File: src/rtl/frame_tick_rx_pkg.sv
// Shared types and default constants for the frame-clock receiver.
// Optional feature macro FRAME_TICK_GATE_EN is consumed by frame_tick_rx.sv.
package frame_tick_pkg;

    typedef enum logic [1:0] {
        ST_ACQUIRE = 2'd0,
        ST_LOCKED  = 2'd1,
        ST_LOST    = 2'd2
    } state_t;

    localparam int DEF_NOM_PERIOD = 16667;
    localparam int DEF_TOL        = 512;
    localparam int DEF_LOCK_COUNT = 4;
    localparam int DEF_CNT_W      = 21;
    localparam int FRAME_CNT_W    = 16;

endpackage

File: src/rtl/frame_tick_rx_if.sv
// Control/status bundle between the frame-clock receiver and game logic.
interface frame_tick_rx_if #(
    parameter int CNT_W = frame_tick_pkg::DEF_CNT_W
);
    logic                                   slow_clk_in;
    logic                                   enable;
    logic                                   clr_lost;
    logic                                   frame_tick;
    logic [frame_tick_pkg::FRAME_CNT_W-1:0] frame_count;
    logic [CNT_W-1:0]                       period_cycles;
    logic                                   locked;
    logic                                   lost;

    modport master (
        output slow_clk_in, enable, clr_lost,
        input  frame_tick, frame_count, period_cycles, locked, lost
    );

    modport slave (
        input  slow_clk_in, enable, clr_lost,
        output frame_tick, frame_count, period_cycles, locked, lost
    );
endinterface

File: src/rtl/frame_tick_rx_edge_sync.sv
// Synchronizer chain for the slow frame clock plus rising-edge detector.
module edge_sync #(
    parameter int SYNC_STAGES = 2   // must be >= 2
) (
    input  logic clk,
    input  logic rst_n,
    input  logic i_async,
    output logic o_rise
);
    logic [SYNC_STAGES-1:0] r_sync;
    logic                   r_prev;

    always_ff @(posedge clk or negedge rst_n) begin
        if (!rst_n) begin
            r_sync <= '0;
            r_prev <= 1'b0;
        end else begin
            r_sync <= {r_sync[SYNC_STAGES-2:0], i_async};
            r_prev <= r_sync[SYNC_STAGES-1];
        end
    end

    assign o_rise = r_sync[SYNC_STAGES-1] & ~r_prev;
endmodule

File: src/rtl/frame_tick_rx.sv
// Frame-clock receiver: frame_tick pulses, period measurement, lock/loss tracking.
// Define FRAME_TICK_GATE_EN to suppress frame_tick until the input is locked.
module frame_tick_rx
    import frame_tick_pkg::*;
#(
    parameter int SYNC_STAGES = 2,
    parameter int NOM_PERIOD  = DEF_NOM_PERIOD,
    parameter int TOL         = DEF_TOL,
    parameter int LOCK_COUNT  = DEF_LOCK_COUNT,
    parameter int CNT_W       = DEF_CNT_W
) (
    input  logic            clk,
    input  logic            rst_n,
    frame_tick_rx_if.slave  bus
);
    localparam int GOOD_W = $clog2(LOCK_COUNT + 1);

    function automatic logic [CNT_W-1:0] sat_inc(input logic [CNT_W-1:0] v);
        return (&v) ? v : v + CNT_W'(1);
    endfunction

    function automatic logic in_tol(input logic [CNT_W-1:0] meas);
        logic signed [CNT_W:0] diff;
        diff = $signed({1'b0, meas}) - $signed((CNT_W+1)'(NOM_PERIOD));
        if (diff < 0) diff = -diff;
        return diff <= $signed((CNT_W+1)'(TOL));
    endfunction

    logic                   w_rise;
    logic [CNT_W-1:0]       w_meas;
    logic                   w_meas_vld;
    logic                   w_in_tol;
    logic                   w_timeout;
    logic                   w_lose;
    logic                   w_fire;

    logic [CNT_W-1:0]       r_cnt;
    logic [CNT_W-1:0]       r_period;
    logic                   r_have_edge;
    state_t                 r_state;
    logic [GOOD_W-1:0]      r_good;
    logic                   r_locked;
    logic                   r_lost;
    logic                   r_tick;
    logic [FRAME_CNT_W-1:0] r_frame_count;

    edge_sync #(.SYNC_STAGES(SYNC_STAGES)) u_edge_sync (
        .clk     (clk),
        .rst_n   (rst_n),
        .i_async (bus.slow_clk_in),
        .o_rise  (w_rise)
    );

    assign w_meas     = sat_inc(r_cnt);
    assign w_meas_vld = w_rise & r_have_edge;
    assign w_in_tol   = in_tol(w_meas);
    assign w_timeout  = r_cnt > CNT_W'(NOM_PERIOD + TOL);
    assign w_lose     = bus.enable && (r_state == ST_LOCKED) &&
                        ((w_meas_vld && !w_in_tol) || (!w_rise && w_timeout));

`ifdef FRAME_TICK_GATE_EN
    assign w_fire = bus.enable & w_rise & r_locked;
`else
    assign w_fire = bus.enable & w_rise;
`endif

    // Measurement path runs regardless of enable so period_cycles stays live.
    always_ff @(posedge clk or negedge rst_n) begin
        if (!rst_n) begin
            r_cnt       <= '0;
            r_period    <= '0;
            r_have_edge <= 1'b0;
        end else if (w_rise) begin
            r_cnt       <= '0;
            r_have_edge <= 1'b1;
            if (r_have_edge) r_period <= w_meas;
        end else begin
            r_cnt <= sat_inc(r_cnt);
        end
    end

    always_ff @(posedge clk or negedge rst_n) begin
        if (!rst_n) begin
            r_state       <= ST_ACQUIRE;
            r_good        <= '0;
            r_locked      <= 1'b0;
            r_lost        <= 1'b0;
            r_tick        <= 1'b0;
            r_frame_count <= '0;
        end else begin
            r_tick <= w_fire;
            if (w_fire) r_frame_count <= r_frame_count + FRAME_CNT_W'(1);

            // A loss in the same cycle as clr_lost must not be missed.
            if (w_lose)            r_lost <= 1'b1;
            else if (bus.clr_lost) r_lost <= 1'b0;

            if (!bus.enable) begin
                r_state  <= ST_ACQUIRE;
                r_good   <= '0;
                r_locked <= 1'b0;
            end else begin
                case (r_state)
                    ST_ACQUIRE: begin
                        if (w_meas_vld) begin
                            if (!w_in_tol) begin
                                r_good <= '0;
                            end else if (r_good == GOOD_W'(LOCK_COUNT - 1)) begin
                                r_good   <= '0;
                                r_state  <= ST_LOCKED;
                                r_locked <= 1'b1;
                            end else begin
                                r_good <= r_good + GOOD_W'(1);
                            end
                        end
                    end
                    ST_LOCKED: begin
                        if (w_lose) begin
                            r_state  <= ST_LOST;
                            r_locked <= 1'b0;
                        end
                    end
                    ST_LOST: begin
                        // The recovering edge only restarts measurement.
                        if (w_rise) begin
                            r_state <= ST_ACQUIRE;
                            r_good  <= '0;
                        end
                    end
                    default: begin
                        r_state  <= ST_ACQUIRE;
                        r_good   <= '0;
                        r_locked <= 1'b0;
                    end
                endcase
            end
        end
    end

    assign bus.frame_tick    = r_tick;
    assign bus.frame_count   = r_frame_count;
    assign bus.period_cycles = r_period;
    assign bus.locked        = r_locked;
    assign bus.lost          = r_lost;
endmodule

File: src/flat_wrapper.sv
// flat-port wrapper written by rule: the top's interface ports become plain ports
module frame_tick_rx_flat import frame_tick_pkg::*;
#(
    parameter int SYNC_STAGES = 2,
    parameter int NOM_PERIOD  = DEF_NOM_PERIOD,
    parameter int TOL         = DEF_TOL,
    parameter int LOCK_COUNT  = DEF_LOCK_COUNT,
    parameter int CNT_W       = DEF_CNT_W
)
  (clk, rst_n, bus_slow_clk_in, bus_enable, bus_clr_lost, bus_frame_tick, bus_frame_count, bus_period_cycles, bus_locked, bus_lost);
  frame_tick_rx_if #(.CNT_W(CNT_W)) bus_i ();
  input  logic clk;
  input  logic rst_n;
  input wire logic [$bits(bus_i.slow_clk_in)-1:0] bus_slow_clk_in;
  input wire logic [$bits(bus_i.enable)-1:0] bus_enable;
  input wire logic [$bits(bus_i.clr_lost)-1:0] bus_clr_lost;
  output wire logic [$bits(bus_i.frame_tick)-1:0] bus_frame_tick;
  output wire logic [$bits(bus_i.frame_count)-1:0] bus_frame_count;
  output wire logic [$bits(bus_i.period_cycles)-1:0] bus_period_cycles;
  output wire logic [$bits(bus_i.locked)-1:0] bus_locked;
  output wire logic [$bits(bus_i.lost)-1:0] bus_lost;
  assign bus_i.slow_clk_in = bus_slow_clk_in;
  assign bus_i.enable = bus_enable;
  assign bus_i.clr_lost = bus_clr_lost;
  assign bus_frame_tick = bus_i.frame_tick;
  assign bus_frame_count = bus_i.frame_count;
  assign bus_period_cycles = bus_i.period_cycles;
  assign bus_locked = bus_i.locked;
  assign bus_lost = bus_i.lost;
  frame_tick_rx #(.SYNC_STAGES(SYNC_STAGES), .NOM_PERIOD(NOM_PERIOD), .TOL(TOL), .LOCK_COUNT(LOCK_COUNT), .CNT_W(CNT_W)) u_core (.clk(clk), .rst_n(rst_n), .bus(bus_i));
endmodule
File: config.mk
export PLATFORM = ihp-sg13g2
export DESIGN_NAME = frame_tick_rx_flat
export DESIGN_NICKNAME = d
export VERILOG_FILES = /design/src/rtl/frame_tick_rx_pkg.sv /design/src/rtl/frame_tick_rx_if.sv /design/src/rtl/frame_tick_rx_edge_sync.sv /design/src/rtl/frame_tick_rx.sv /design/src/flat_wrapper.sv
export SDC_FILE = /design/constraint.sdc
export NUM_CORES = 1
export LEC_CHECK = 0
export ABC_AREA = 1
export BUFFER_PORTS_ARGS = -buffer_cell sg13g2_buf_4
export CAP_MARGIN = 30
export CORE_MARGIN = 17
export CORE_UTILIZATION = 53
export DETAILED_ROUTE_END_ITERATION = 10
export GPL_ROUTABILITY_DRIVEN = 0
export PLACE_DENSITY = 0.8
export SLEW_MARGIN = 20
export SYNTH_ARGS = -nofsm -noshare
export SYNTH_HDL_FRONTEND = slang
export SYNTH_SLANG_ARGS = --single-unit
File: constraint.sdc
create_clock -name clk -period 3.16 [get_ports clk]
set_input_delay 0.316 -clock clk [delete_from_list [all_inputs] [get_ports clk]]
set_output_delay 0.316 -clock clk [all_outputs]
set_load 0.02 [all_outputs]
# [Yosys cells after proc, flatten, opt, wreduce, memory -nomap -nowiden]
# Index checks and enable logic that the tools add are counted.
[classes] add_sub_neg=5 n_mul=0 n_div=0 order_cmp=3 n_eq_ne=10 n_shift=0 muxes=24 bitwise_logic=4 reduce_logical=14
[op_table] operator="$mux 21" n=2
[op_table] operator="$le 22x11->1 const B" n=1
[op_table] operator="$lt 22x1->1 const B" n=1
[op_table] operator="$mux 22" n=1
[op_table] operator="$neg 22->22" n=1
[op_table] operator="$sub 21x15->22 const B" n=1
[op_table] operator="$add 21x1->21 const B" n=1
[op_table] operator="$gt 21x15->1 const B" n=1
[op_table] operator="$reduce_and 21->1" n=1
[op_table] operator="$add 16x1->16 const B" n=1
[op_table] operator="$mux 3" n=5
[op_table] operator="$ne 3x2->1 const B" n=5
[op_table] operator="$mux 2" n=6
[op_table] operator="$reduce_and 5->1" n=2
[op_table] operator="$pmux 3 s3" n=1
[op_table] operator="$mux 1" n=7
[op_table] operator="$pmux 2 s3" n=1
[op_table] operator="$logic_and 1x1->1" n=4
[op_table] operator="$ne 2x2->1 const B" n=2
[op_table] operator="$add 3x1->3 const B" n=1
[op_table] operator="$and 1x1->1" n=3
[op_table] operator="$eq 3x2->1 const B" n=1
[op_table] operator="$pmux 1 s3" n=1
[op_table] operator="$reduce_and 3->1" n=1
[op_table] operator="other kinds (8)" n=9
[word_totals] regBits=70 latch_bits=0 ram_bits=0 rom_bits=0 in_bits=5 out_inout_bits=40 wordCells=71 memories=0

# [Logic depth before layout (Yosys ltp)]
# Gate-level depths: netlist (run 1).
[logic_depth] depth_word=13 ltp_mapped=31 depth_no_buf=30

# [Cells and area by module]
# Synthesis (run 1) repeated with hierarchy kept, for this count alone.
[unflattened] hier_cells=430 area_unflattened_um2=6555.4
[modules_own_cells] mod="frame_tick_rx" instances=1 cells_each=425 area_per_inst_um2=6390.3 seq_area_each_um2=3282.2
[modules_own_cells] mod="edge_sync" instances=1 cells_each=5 area_per_inst_um2=165.1 seq_area_each_um2=147.0

# [Least setup slack after synthesis (run 1)]
# Ideal clock, no wire load.
[synth_timing] path_type="register -> register" from="register u_core.r_cnt[0]" to="register u_core.r_locked, in the netlist u_core.bus.locked" setup_time_ns=0.120 arrival_ns=2.686 t_required_ns=3.040 slack_ns=0.354 stages_incl_launch_ff=26 n_path_buf=0 synth_period_minus_slack_ns=2.806 path_cell_list="dfrbpq_1 > nand3_1 > nor3_2 > nand4_1 > nor3_2 > nand4_1 > nor3_2 > nand3_1 > nor3_2 > nor2_2 > inv_1 > nand2_2 > xnor2_1 > nor2b_2 > nand3_1 > nand2_1 > nand2_1 > nand2_1 > nand2_1 > nor2b_2 > nand2_2 > nand2_2 > nand3_1 > nand3_1 > nand2_1 > nand2_1"
[synth_between] elab_chain_cells=12 word_cells_on_any_way=17 classes_between="3 x add/sub; 3 x order compare; 2 x eq/ne; 2 x mux; 7 x reduce/logical"
[synth_rtl] item="from (decl)" line_no="frame_tick_rx.sv:37" rtl="logic [CNT_W-1:0] r_cnt;"
[synth_rtl] item="from (signal assigned)" line_no="frame_tick_rx.sv:78" rtl="r_cnt <= sat_inc(r_cnt);"
[synth_rtl] item="$add 21x1->21 or $reduce_and 21->1 (tied branches)" line_no="frame_tick_rx.sv:19" rtl="return (&v) ? v : v + CNT_W'(1);"
[synth_rtl] item="$mux 21" line_no="frame_tick_rx.sv:19"
[synth_rtl] item="$sub 21x15->22" line_no="frame_tick_rx.sv:24" rtl="diff = $signed({1'b0, meas}) - $signed((CNT_W+1)'(NOM_PERIOD));"
[synth_rtl] item="$neg 22->22 or $lt 22x1->1 (tied branches)" line_no="frame_tick_rx.sv:25" rtl="if (diff < 0) diff = -diff;"
[synth_rtl] item="$mux 22" line_no="frame_tick_rx.sv:25"
[synth_rtl] item="$le 22x11->1" line_no="frame_tick_rx.sv:26" rtl="return diff <= $signed((CNT_W+1)'(TOL));"
[synth_rtl] item="$logic_not 1->1" line_no="frame_tick_rx.sv:59" rtl="((w_meas_vld && !w_in_tol) || (!w_rise && w_timeout));"
[synth_rtl] item="$logic_and 1x1->1" line_no="frame_tick_rx.sv:59"
[synth_rtl] item="$logic_or 1x1->1" line_no="frame_tick_rx.sv:59"
[synth_rtl] item="$logic_and 1x1->1" line_no="frame_tick_rx.sv:58" rtl="assign w_lose = bus.enable && (r_state == ST_LOCKED) &&"
[synth_rtl] item="$ne 3x2->1 (no source line)"
[synth_rtl] item="$reduce_and 5->1 (no source line) (*)"
[synth_rtl] item="to (signal assigned)" line_no="frame_tick_rx.sv:86" rtl="r_locked <= 1'b0;"
[synth_rtl] item="to (signal assigned)" line_no="frame_tick_rx.sv:101" rtl="r_locked <= 1'b0;"
[synth_rtl] item="to (signal assigned)" line_no="frame_tick_rx.sv:111" rtl="r_locked <= 1'b1;"
[synth_rtl] item="to (decl)" line_no="frame_tick_rx.sv:42" rtl="logic r_locked;"
# Every way passes the cells marked *; elsewhere a longest branch is shown, timed or not.
# A chain may end at the register's enable or synchronous reset.

# [Worst setup path after layout (run 1)]
# Ends and elaborated chain as after synthesis.

==> summary.md, run 1 <==
| Metric | Value |
|---|---|
| Avg Vias per Cell | 5.70 |
| Critical Path AT | 3.31 ns |
| Max-fanout violation count | 1 |
| Root buffer cell | buf_4 |
| Setup tns final | 0 ns |
| Longest Clk Path Bufs | 2 |
| Placed insts | 505 |
| Leakage Power | 311 nW |
| Layout net count | 552 |
| Worst skew pair latency | 0.33 ns |
| Total GRT Usage | 7.54% |
| Cell variety after synth | 30 |
| Via count | 3165 |
| Die Span Y | 147 um |
| TAP cells | 0 |
| YS warnings | 1 |
| Mapped Area | 0.00671 mm2 |
| # port buffers | 44 |
| Post-Layout Cell Count | 555 |
| Clk sinks | 70 |
| P&R area growth vs syn | 21.9% |
| Design area | 0.00818 mm2 |
| Die X | 147 um |
| Commonest non-fill, non-tap cell in the layout | dfrbpq_1 |
| Most frequent cells in the layout | dfrbpq_1, inv_1, nor2_1 |
| Worst setup EP type | flop |
| Max FO, Critical Path | 8 |
| Drt pass-1 iters | 4 |
| Final ANT Viol Nets | 0 |
| CTS H-Tree Depth | 4 |
| GR Util Metal4 | 0.172% |
| Global-route wire length before repair | 18500 um |
| Clock transition at path regs | 0.04 ns |
| Hold WC Path Type | input port to flop |
| Layout cell share with drive strength beyond 1 | 21.3% |
| Grt total ovfl | 0 |
| Row cnt | 29 |
| Slew headroom | 88.9% |
| Final Cycle Share | 98.2% |
| Vias in the first global route | 3054 |
| Io pins | 45 |
| Failing checks | max-fanout violations |
| Avg Inst Size Synth | 15.3 um2 |
| Area after DPL | 0.00749 mm2 |
| P per Cell Area | 267 mW/mm2 |
| Core footprint | 0.0123 mm2 |
| Initial Utilization | 54.7% |
| Wire length per cell | 21.0 um |
| Max Clock Skew | 0.00609 ns |
| Crit path time final | 3.10 ns |
| Initial drt markers | 167 |
| Worst Setup Path Type | flop to flop |
| Post-synthesis sequential area ratio | 51.1% |
| GRT Max-Usage Layer | Metal2 |
| Post-synth net total | 442 |
| Cells after synthesis | 437 |
| Metal3 usage | 11.6% |
| Final Hold Fails | 0 |
| Drt drc | 0 |
| FMAX | 322 MHz |
| Max Slew Vio Count | 0 |
| Drt total wl | 11600 um |
| Hpwl dp | 9010 um |
| Cts bufs inserted | 17 |
| Largest net degree at the start of global routing | 17 |
| Final setup violation count | 0 |
| Status | finished, violations left |
| Req. time, crit path | 3.37 ns |
| Metal2 Usage GRT | 19.3% |
| Slew of the pin with the lowest slew margin | 0.278 ns |
| CTS tree | built |
| Worst setup SP type | flop |
| Hold-fix buffers, CTS | 0 |
| VDD IR max | 5.23 mV |
| Yosys reg bits | 70 |
| Initial antenna violation count | 0 |
| RSZ-0062 raised after global routing | true |
| Die ar. | 0.0215 mm2 |
| # diodes | 0 |
| Max-cap viol count | 0 |
[state kept, by name, summed over array words and instances, names as in the netlist]
name,count
u_core.r_good,3
u_core.u_edge_sync.r_prev,1
u_core.r_state,2
u_core.r_have_edge,1
u_core.r_cnt,21
u_core.bus.frame_tick,1
u_core.bus.lost,1
u_core.bus.frame_count,16
u_core.u_edge_sync.r_sync,2
u_core.bus.locked,1
u_core.bus.period_cycles,21
[cell families after synthesis]
logic type                share of synthesized area, %
buffers and inverters                             5.82
and+or+nand+nor                                   29.5
muxes                                             1.62
xor gates and xnor gates                          5.63
DFF                                               51.1
AOI/OAI and AO/OA                                 6.30
[synth_stat cells, drive strengths merged]
master | n | area [um2]
buf | 8 | 92.5
nand2b | 8 | 88.9
nor2b | 19 | 187
xnor2 | 20 | 290
nand3b | 2 | 25.4
nor2 | 69 | 526
o21ai | 11 | 99.8
xor2 | 6 | 87.1
nand3 | 22 | 200
nand2 | 78 | 617
and2 | 6 | 54.4
nor4 | 1 | 10.9
or2 | 1 | 9.07
a21oi | 29 | 274
a21o | 3 | 38.1
inv | 54 | 298
nor3 | 14 | 163
mux2 | 6 | 109
a22oi | 1 | 10.8
nand4 | 9 | 98.0
dfrbpq | 70 | 3430
[metal layers]
metal / share of wire, % / routed length [um]
Metal2: 54 / 6240
Metal3: 42 / 4840
Metal4: 4.6 / 532
Metal5: 0.15 / 18
[area by class of cell]
cell class | count | area [um2]
Fill cell | 601 | 4080
Sequential cell | 70 | 3430
Multi-Input combinational cell | 305 | 2940
Timing Repair Buffer | 99 | 1060
Clock buffer | 17 | 392
Inverter | 54 | 298
Clock inverter | 10 | 54.4
[per-stage QoR]
step | total power (W) | utilization, % | setup slack, ns | hold WS, ns
3_5_place_dp | 0.00156 | 61.1 | 0.0658 | 0.189
6_report | 0.00218 | 66.7 | 0.0570 | 0.0727
4_1_cts | 0.00220 | 64.7 | 0.0521 | 0.0583
5_1_grt | 0.00227 | 66.7 | -0.162 | 0.0254
3_3_place_gp | 0.00155 | 61.1 | 0.220 | 0.185
2_1_floorplan | 0.00144 | - | 0.354 | 0.184
[repair_timing]
item,4_1_cts,5_1_grt
endpoints found under the setup margin,0,7
setup buffers,0,23
resized for setup,0,20
[where the power goes]
part | total, W | internal, W | switching, W
sequential | 0.00133 | 0.00129 | 0.0000366
clock | 0.000638 | 0.000390 | 0.000248
combinational | 0.000219 | 0.000102 | 0.000116
[critical path: stages, from the launching register on]
cell	delay (ns)
dfrbpq_2	0.22
nand3_1	0.15
nor3_2	0.16
nand4_1	0.14
buf_2	0.13
nor3_2	0.12
nand4_1	0.22
nor3_2	0.14
nand3_1	0.17
nor3_2	0.14
buf_8	0.12
a21oi_2	0.03
nor2_2	0.08
nand2_2	0.08
nand3_1	0.12
a21oi_2	0.13
buf_2	0.13
nand2_1	0.05
nand2_1	0.06
nand2_1	0.04
nand2_1	0.07
nor2b_2	0.06
nand2_2	0.08
nand2_2	0.04
nand3_1	0.14
nand3_1	0.07
nand2_1	0.05
nand2_1	0.03
[path summary, 6_finish.rpt]
check | start | end | slack (ns) | depth (start not counted)
max in group asynchronous | rst_n | u_core.r_cnt[7] | 2.26 | 4
min in group asynchronous | rst_n | u_core.bus.frame_count[8] | 0.18 | 1
setup / recovery | u_core.r_cnt[0] | u_core.bus.locked | 0.06 | 27
hold reg to reg | u_core.u_edge_sync.r_sync[0] | u_core.u_edge_sync.r_sync[1] | 0.20 | 0
hold / removal | bus_slow_clk_in | u_core.u_edge_sync.r_sync[0] | 0.07 | 1
setup reg to reg | u_core.r_cnt[0] | u_core.bus.locked | 0.06 | 27
Note: power is estimated with default switching activity, not from simulation.
==> run 2, diff against run 1 <==
Settings changed: CORE_MARGIN 17 to 25.
==> summary.md, run 2 (synthesis results as in run 1) <==
| Metric | Value |
|---|---|
| Req. time, crit path | 3.37 ns (about the same) |
| Root buffer cell | buf_4 |
| Drt drc | 0 (unchanged) |
| Reg2reg setup slack | 0.12 ns (+0.06 ns) |
| P per Cell Area | 272 mW/mm2 (+1.7%) |
| Hold Startpoint | bus_slow_clk_in |
| Initial antenna violation count | 0 (unchanged) |
| Crit path time final | 3.04 ns (-0.0608 ns) |
| CTS H-Tree Depth | 4 (unchanged) |
| FILL cells | 601 (unchanged) |
| Post-Layout Cell Count | 546 (-1.6%) |
| Clk sinks | 70 (unchanged) |
| Worst R2R Start | u_core.r_cnt[0] |
| Die X | 163 um (+11%) |
| Placed insts | 504 (-0.20%) |
| Max Clock Skew | 0.00607 ns (-0.0000240 ns) |
| Area after DPL | 0.00748 mm2 (about the same) |
| Worst Setup Path Type | flop to flop |
| Max-fanout violation count | 1 (unchanged) |
| Layout cell share with drive strength beyond 1 | 20.5% (-0.75 points) |
| Failing checks | max-fanout violations |
| Worst Hold End | u_core.u_edge_sync.r_sync[0] |
| Initial drt markers | 224 (+34%) |
| Initial Utilization | 54.7% (unchanged) |
| TAP cells | 0 (unchanged) |
| Die Span Y | 163 um (+11%) |
| Most frequent cells in the layout | dfrbpq_1, inv_1, nand2_1, nor2_1, buf_4 |
| Cts bufs inserted | 17 (unchanged) |
| CTS tree | built |
| # port buffers | 44 (unchanged) |
| Status | finished, violations left |
| Final setup violation count | 0 (unchanged) |
| Drt pass-1 iters | 4 (unchanged) |
| P&R area growth vs syn | 20.6% |
| Core footprint | 0.0123 mm2 (unchanged) |
| Worst R2R End | u_core.bus.locked |
| Worst setup SP type | flop |
| Commonest non-fill, non-tap cell in the layout | dfrbpq_1 |
| Max Slew Vio Count | 0 (unchanged) |
| Register Area | 0.00343 mm2 (unchanged) |
| Hpwl dp | 9210 um (+2.3%) |
| Area of the multi-input gates | 0.00292 mm2 (-0.56%) |
| Largest net degree at the start of global routing | 17 (unchanged) |
| Final ANT Viol Nets | 0 (unchanged) |
| Layout net count | 543 (-1.6%) |
| Longest Clk Path Bufs | 2 (unchanged) |
| Row cnt | 29 (unchanged) |
| Slew of the pin with the lowest slew margin | 0.336 ns (+0.0583 ns) |
| Hold-fix buffers, CTS | 0 (unchanged) |
| DP Worst Slack | 0.0603 ns (-0.00546 ns) |
| RSZ-0062 raised after global routing | true |
| # diodes | 0 (unchanged) |
| Design area | 0.00809 mm2 (-1.1%) |
| Max-cap viol count | 0 (unchanged) |
| Reg2reg path depth | 26 (-3.7%) |
| Final Hold Fails | 0 (unchanged) |
| Die ar. | 0.0264 mm2 (+23%) |
| Slew headroom | 86.6% (-2.3 points) |
| Final core utilization | 66.0% (-0.73 points) |
| Hold WC Path Type | input port to flop |
| Overall power | 0.00220 W (+0.57%) |
| Min setup slack post-route | 0.118 ns (+0.0608 ns) |
| Worst skew pair latency | 0.33 ns (about the same) |
| Via count | 3131 (-1.1%) |
| Clock transition at path regs | 0.03 ns (about the same) |
| Avg Vias per Cell | 5.73 (+0.56%) |
| Max FO, Critical Path | 8 (unchanged) |
| WHS Path Cells | 1 (unchanged) |
| Worst setup EP type | flop |
| Drt total wl | 11900 um (+2.4%) |
| FMAX | 329 MHz (+2.0%) |
| Final Cycle Share | 96.3% (-1.9 points) |
| VDD IR max | 2.87 mV (-45%) |
| Io pins | 45 (unchanged) |
| Wire length per cell | 21.8 um (+4.1%) |
| Grt total ovfl | 0 (unchanged) |
| Vias in the first global route | 3109 (+1.8%) |
| Global-route wire length before repair | 19000 um (+2.3%) |
| Critical Path AT | 3.25 ns (-0.06 ns) |
| Total GRT Usage | 6.36% (-1.2 points) |
| Leakage Power | 315 nW (+1.2%) |
==> run 2: power by group <==
group / internal, W / switching [W]
Combinational: 0.000104 / 0.000121
Clock: 0.000390 / 0.000256
Sequential: 0.00129 / 0.0000352
==> run 2: per-layer routing <==
metal	vias to the layer above	wire length, um	global-route usage [%]
Metal5	-	15	0
Metal4	3	563	0.224
Metal3	100	4960	10.0
Metal1	1654	-	-
Metal2	1374	6380	15.9
==> run 2: final cells by class <==
cell class / instances / area share [%]
sequential: 70 / 42.5
multi-input combinational: 305 / 36.1
clock buffer: 17 / 4.84
timing repair buffer: 90 / 12.2
inverter: 54 / 3.68
clock inverter: 10 / 0.673
==> run 2: critical path: stages (launching register included) <==
cell and delay (ns):
dfrbpq_2 0.21, nand3_1 0.13, nor3_2 0.15, nand4_1 0.16, buf_4 0.12, nor3_2 0.13, nand4_1 0.16, buf_2 0.12
nor3_2 0.09, nand3_1 0.13, nor3_2 0.10, buf_4 0.15, a21oi_2 0.04, nor2_2 0.08, nand2_2 0.07, nand3_1 0.12
a21oi_2 0.12, buf_1 0.15, nand2_2 0.06, xnor2_1 0.09, nor2b_2 0.12, nand2_2 0.08, nand2_2 0.04, nand3_1 0.14
nand3_1 0.07, nand2_1 0.06, nand2_1 0.03
==> run 2: how the worst max path moves through the flow <==
stage	start	endpoint	slack (ns)	cells after the start
finish	u_core.r_cnt[0]	u_core.bus.locked	0.12	26
global placement	u_core.r_cnt[0]	u_core.bus.locked	0.23	28
global route	u_core.r_cnt[0]	u_core.bus.locked	-0.14	26
CTS	u_core.r_cnt[0]	u_core.bus.locked	0.003	24
detailed placement	u_core.r_cnt[0]	u_core.bus.locked	0.06	24
floorplan	u_core.r_cnt[0]	u_core.bus.locked	0.35	25
==> run 2: timing repair <==
action / in CTS / in global routing
setup buffers: 0 / 15
setup endpoints to repair: 0 / 7
gates resized for setup: 0 / 12
==> run 2: stage by stage <==
| step | setup TNS [ns] | hold slack (ns) |
|---|---|---|
| 5_1_grt | -0.367 | 0.0364 |
| 3_3_place_gp | 0 | 0.187 |
| 4_1_cts | 0 | 0.0529 |
| 3_5_place_dp | 0 | 0.192 |
| 2_1_floorplan | 0 | 0.184 |
| 6_report | 0 | 0.0739 |
==> run 3, diff against run 2 <==
Clock period 3.16 ns to 3.65 ns, I/O delays scaled along.
==> summary.md, run 3 (synthesis results as in run 1) <==
| Metric | Value |
|---|---|
| Initial Utilization | 54.7% (unchanged) |
| Initial antenna violation count | 0 (unchanged) |
| Drt total wl | 11600 um (-2.6%) |
| CP startpoint | u_core.r_cnt[0] |
| Slew headroom | 87.8% (+1.2 points) |
| Reg2reg setup slack | 0.35 ns (+0.23 ns) |
| Worst R2R End | u_core.bus.locked |
| Setup tns final | 0 ns (unchanged) |
| Largest net degree at the start of global routing | 17 (unchanged) |
| RSZ-0062 raised after global routing | false |
| Max FO, Critical Path | 6 (-2) |
| Placed insts | 494 (-2.0%) |
| Max-cap viol count | 0 (unchanged) |
| Slew of the pin with the lowest slew margin | 0.307 ns (-0.0293 ns) |
| Die X | 163 um (unchanged) |
| # diodes | 0 (unchanged) |
| Psw | 0.000346 W (-16%) |
| Sw frac | 18.3% (-0.45 points) |
| Total GRT Usage | 6.26% (-0.11 points) |
| Failing checks | max-fanout violations |
| Leakage Power | 318 nW (+1.0%) |
| CP max stage delay | 0.24 ns (+0.03 ns) |
| Row cnt | 29 (unchanged) |
| Commonest non-fill, non-tap cell in the layout | dfrbpq_1 |
| Hold-fix buffers, CTS | 0 (unchanged) |
| Internal Power | 0.00154 W (-14%) |
| Crit path buf inv count | 4 (unchanged) |
| Avg Vias per Cell | 5.72 (-0.21%) |
| P per Cell Area | 237 mW/mm2 (-13%) |
| Vias in the first global route | 3103 (-0.19%) |
| Initial drt markers | 170 (-24%) |
| Crit-path most repeated cell | nand2_1 |
| Worst R2R Start | u_core.r_cnt[0] |
| Global-route wire length before repair | 18700 um (-1.7%) |
| Clk sinks | 70 (unchanged) |
| Crit path to | u_core.bus.locked |
| Max Slew Vio Count | 0 (unchanged) |
| CP Depth | 28 (+7.7%) |
| Longest Clk Path Bufs | 2 (unchanged) |
| FILL cells | 621 (+3.3%) |
| Clock share of power | 29.2% (-0.3 points) |
| Worst Setup Path Type | flop to flop |
| P&R area growth vs syn | 18.5% |
| Max-fanout violation count | 1 (unchanged) |
| Critical Path AT | 3.52 ns (+0.27 ns) |
| CTS tree | built |
| TAP cells | 0 (unchanged) |
| Layout net count | 530 (-2.4%) |
| CTS H-Tree Depth | 4 (unchanged) |
| Final setup violation count | 0 (unchanged) |
| # port buffers | 44 (unchanged) |
| Req. time, crit path | 3.87 ns (+0.50 ns) |
| Hold WC Path Type | input port to flop |
| Status | finished, violations left |
| Hold_ws | 0.120 ns (+0.0461 ns) |
| Wire length per cell | 21.8 um (-0.20%) |
| Layout cell share with drive strength beyond 1 | 18.9% (-1.6 points) |
| Most frequent cells in the layout | dfrbpq_1, nand2_1, inv_1, nor2_1, buf_4 |
| Post-Layout Cell Count | 533 (-2.4%) |
| Root buffer cell | buf_4 |
| FMAX | 303 MHz (-7.9%) |
| Fraction of power consumed by sequential logic | 60.7% (+0.4 points) |
| Crit path time final | 3.30 ns (+0.261 ns) |
| CP top delay family | simple AND/OR/NAND/NOR gates |
| Final Hold Fails | 0 (unchanged) |
| VDD IR max | 2.47 mV (-14%) |
| Max Clock Skew | 0.00546 ns (-0.000609 ns) |
| Grt total ovfl | 0 (unchanged) |
| Hpwl dp | 8920 um (-3.2%) |
| Die ar. | 0.0264 mm2 (unchanged) |
| Drt pass-1 iters | 4 (unchanged) |
| Slowest stage cell, crit path | dfrbpq_1 |
| Io pins | 45 (unchanged) |
| Final Cycle Share | 90.5% (-5.8 points) |
| Via count | 3050 (-2.6%) |
| Final ANT Viol Nets | 0 (unchanged) |
| Reg2reg path depth | 28 (+7.7%) |
| Clock transition at path regs | 0.03 ns (about the same) |
| Worst skew pair latency | 0.33 ns (about the same) |
| Core footprint | 0.0123 mm2 (unchanged) |
| Cts bufs inserted | 17 (unchanged) |
| Drt drc | 0 (unchanged) |
| Combinational Power Share | 10.1% (about the same) |
| Worst setup EP type | flop |
| Worst setup SP type | flop |
| Die Span Y | 163 um (unchanged) |
-- run 3: changes by cell type in the layout (fill, tap and decap cells not counted), moves of 2 or more --
cell      previous run  this run
nor3_2               7         5
nand2_2             17        14
dfrbpq_2             3         0
dfrbpq_1            67        70
buf_1               42        30
nor3_1               7         9
nand2_1             61        64
-- run 3: worst min-delay path by stage --
stage,startpoint,endpoint,slack [ns],cells after the start
floorplan,u_core.u_edge_sync.r_sync[0],u_core.u_edge_sync.r_sync[1],0.18,0
global placement,u_core.u_edge_sync.r_sync[0],u_core.u_edge_sync.r_sync[1],0.19,0
detailed placement,u_core.u_edge_sync.r_sync[0],u_core.u_edge_sync.r_sync[1],0.19,0
CTS,bus_slow_clk_in,u_core.u_edge_sync.r_sync[0],0.10,1
global route,bus_slow_clk_in,u_core.u_edge_sync.r_sync[0],0.09,1
finish,bus_slow_clk_in,u_core.u_edge_sync.r_sync[0],0.12,1
-- run 3: power groups by stage --
stage | combinational, W | clock, W | sequential [W]
6_report | 0.000190 | 0.000551 | 0.00115
5_1_grt | 0.000210 | 0.000594 | 0.00115
4_1_cts | 0.000194 | 0.000560 | 0.00115
3_5_place_dp | 0.000193 | 0 | 0.00116
3_3_place_gp | 0.000189 | 0 | 0.00115
2_1_floorplan | 0.0000642 | 0 | 0.00118
-- run 3: per-stage QoR --
stage / utilization, % / instance area (um2) / power [W] / setup slack (ns)
after global routing: 64.9 / 7950 / 0.00196 / 0.00594
after CTS: 64.1 / 7850 / 0.00190 / 0.155
after floorplan: - / 6710 / 0.00124 / 0.844
final: 64.9 / 7950 / 0.00189 / 0.347
after global placement: 60.4 / 7410 / 0.00134 / 0.330
after detailed placement: 60.4 / 7410 / 0.00135 / 0.189
-- run 3: area by class of cell --
class,instances,area [um2],share of cell area (%)
Multi-Input combinational cell,305,2890,36.3
Clock buffer,17,392,4.93
Clock inverter,10,54.4,0.685
Inverter,54,298,3.74
Sequential cell,70,3430,43.1
Timing Repair Buffer,77,889,11.2
-- run 3: repair_timing --
action                     in CTS  in global routing
setup buffers                   0                 12
gates resized for setup         0                  0
setup endpoints to repair       0                  6
-- run 3: layer usage --
metal | share of wire, % | global-route usage, % | vias to the layer above | wire length [um]
Metal1 | - | - | 1618 | -
Metal2 | 54 | 16.1 | 1367 | 6300
Metal3 | 42 | 9.59 | 65 | 4900
Metal4 | 3.4 | 0.138 | 0 | 400
Metal5 | 0 | 0 | - | 0
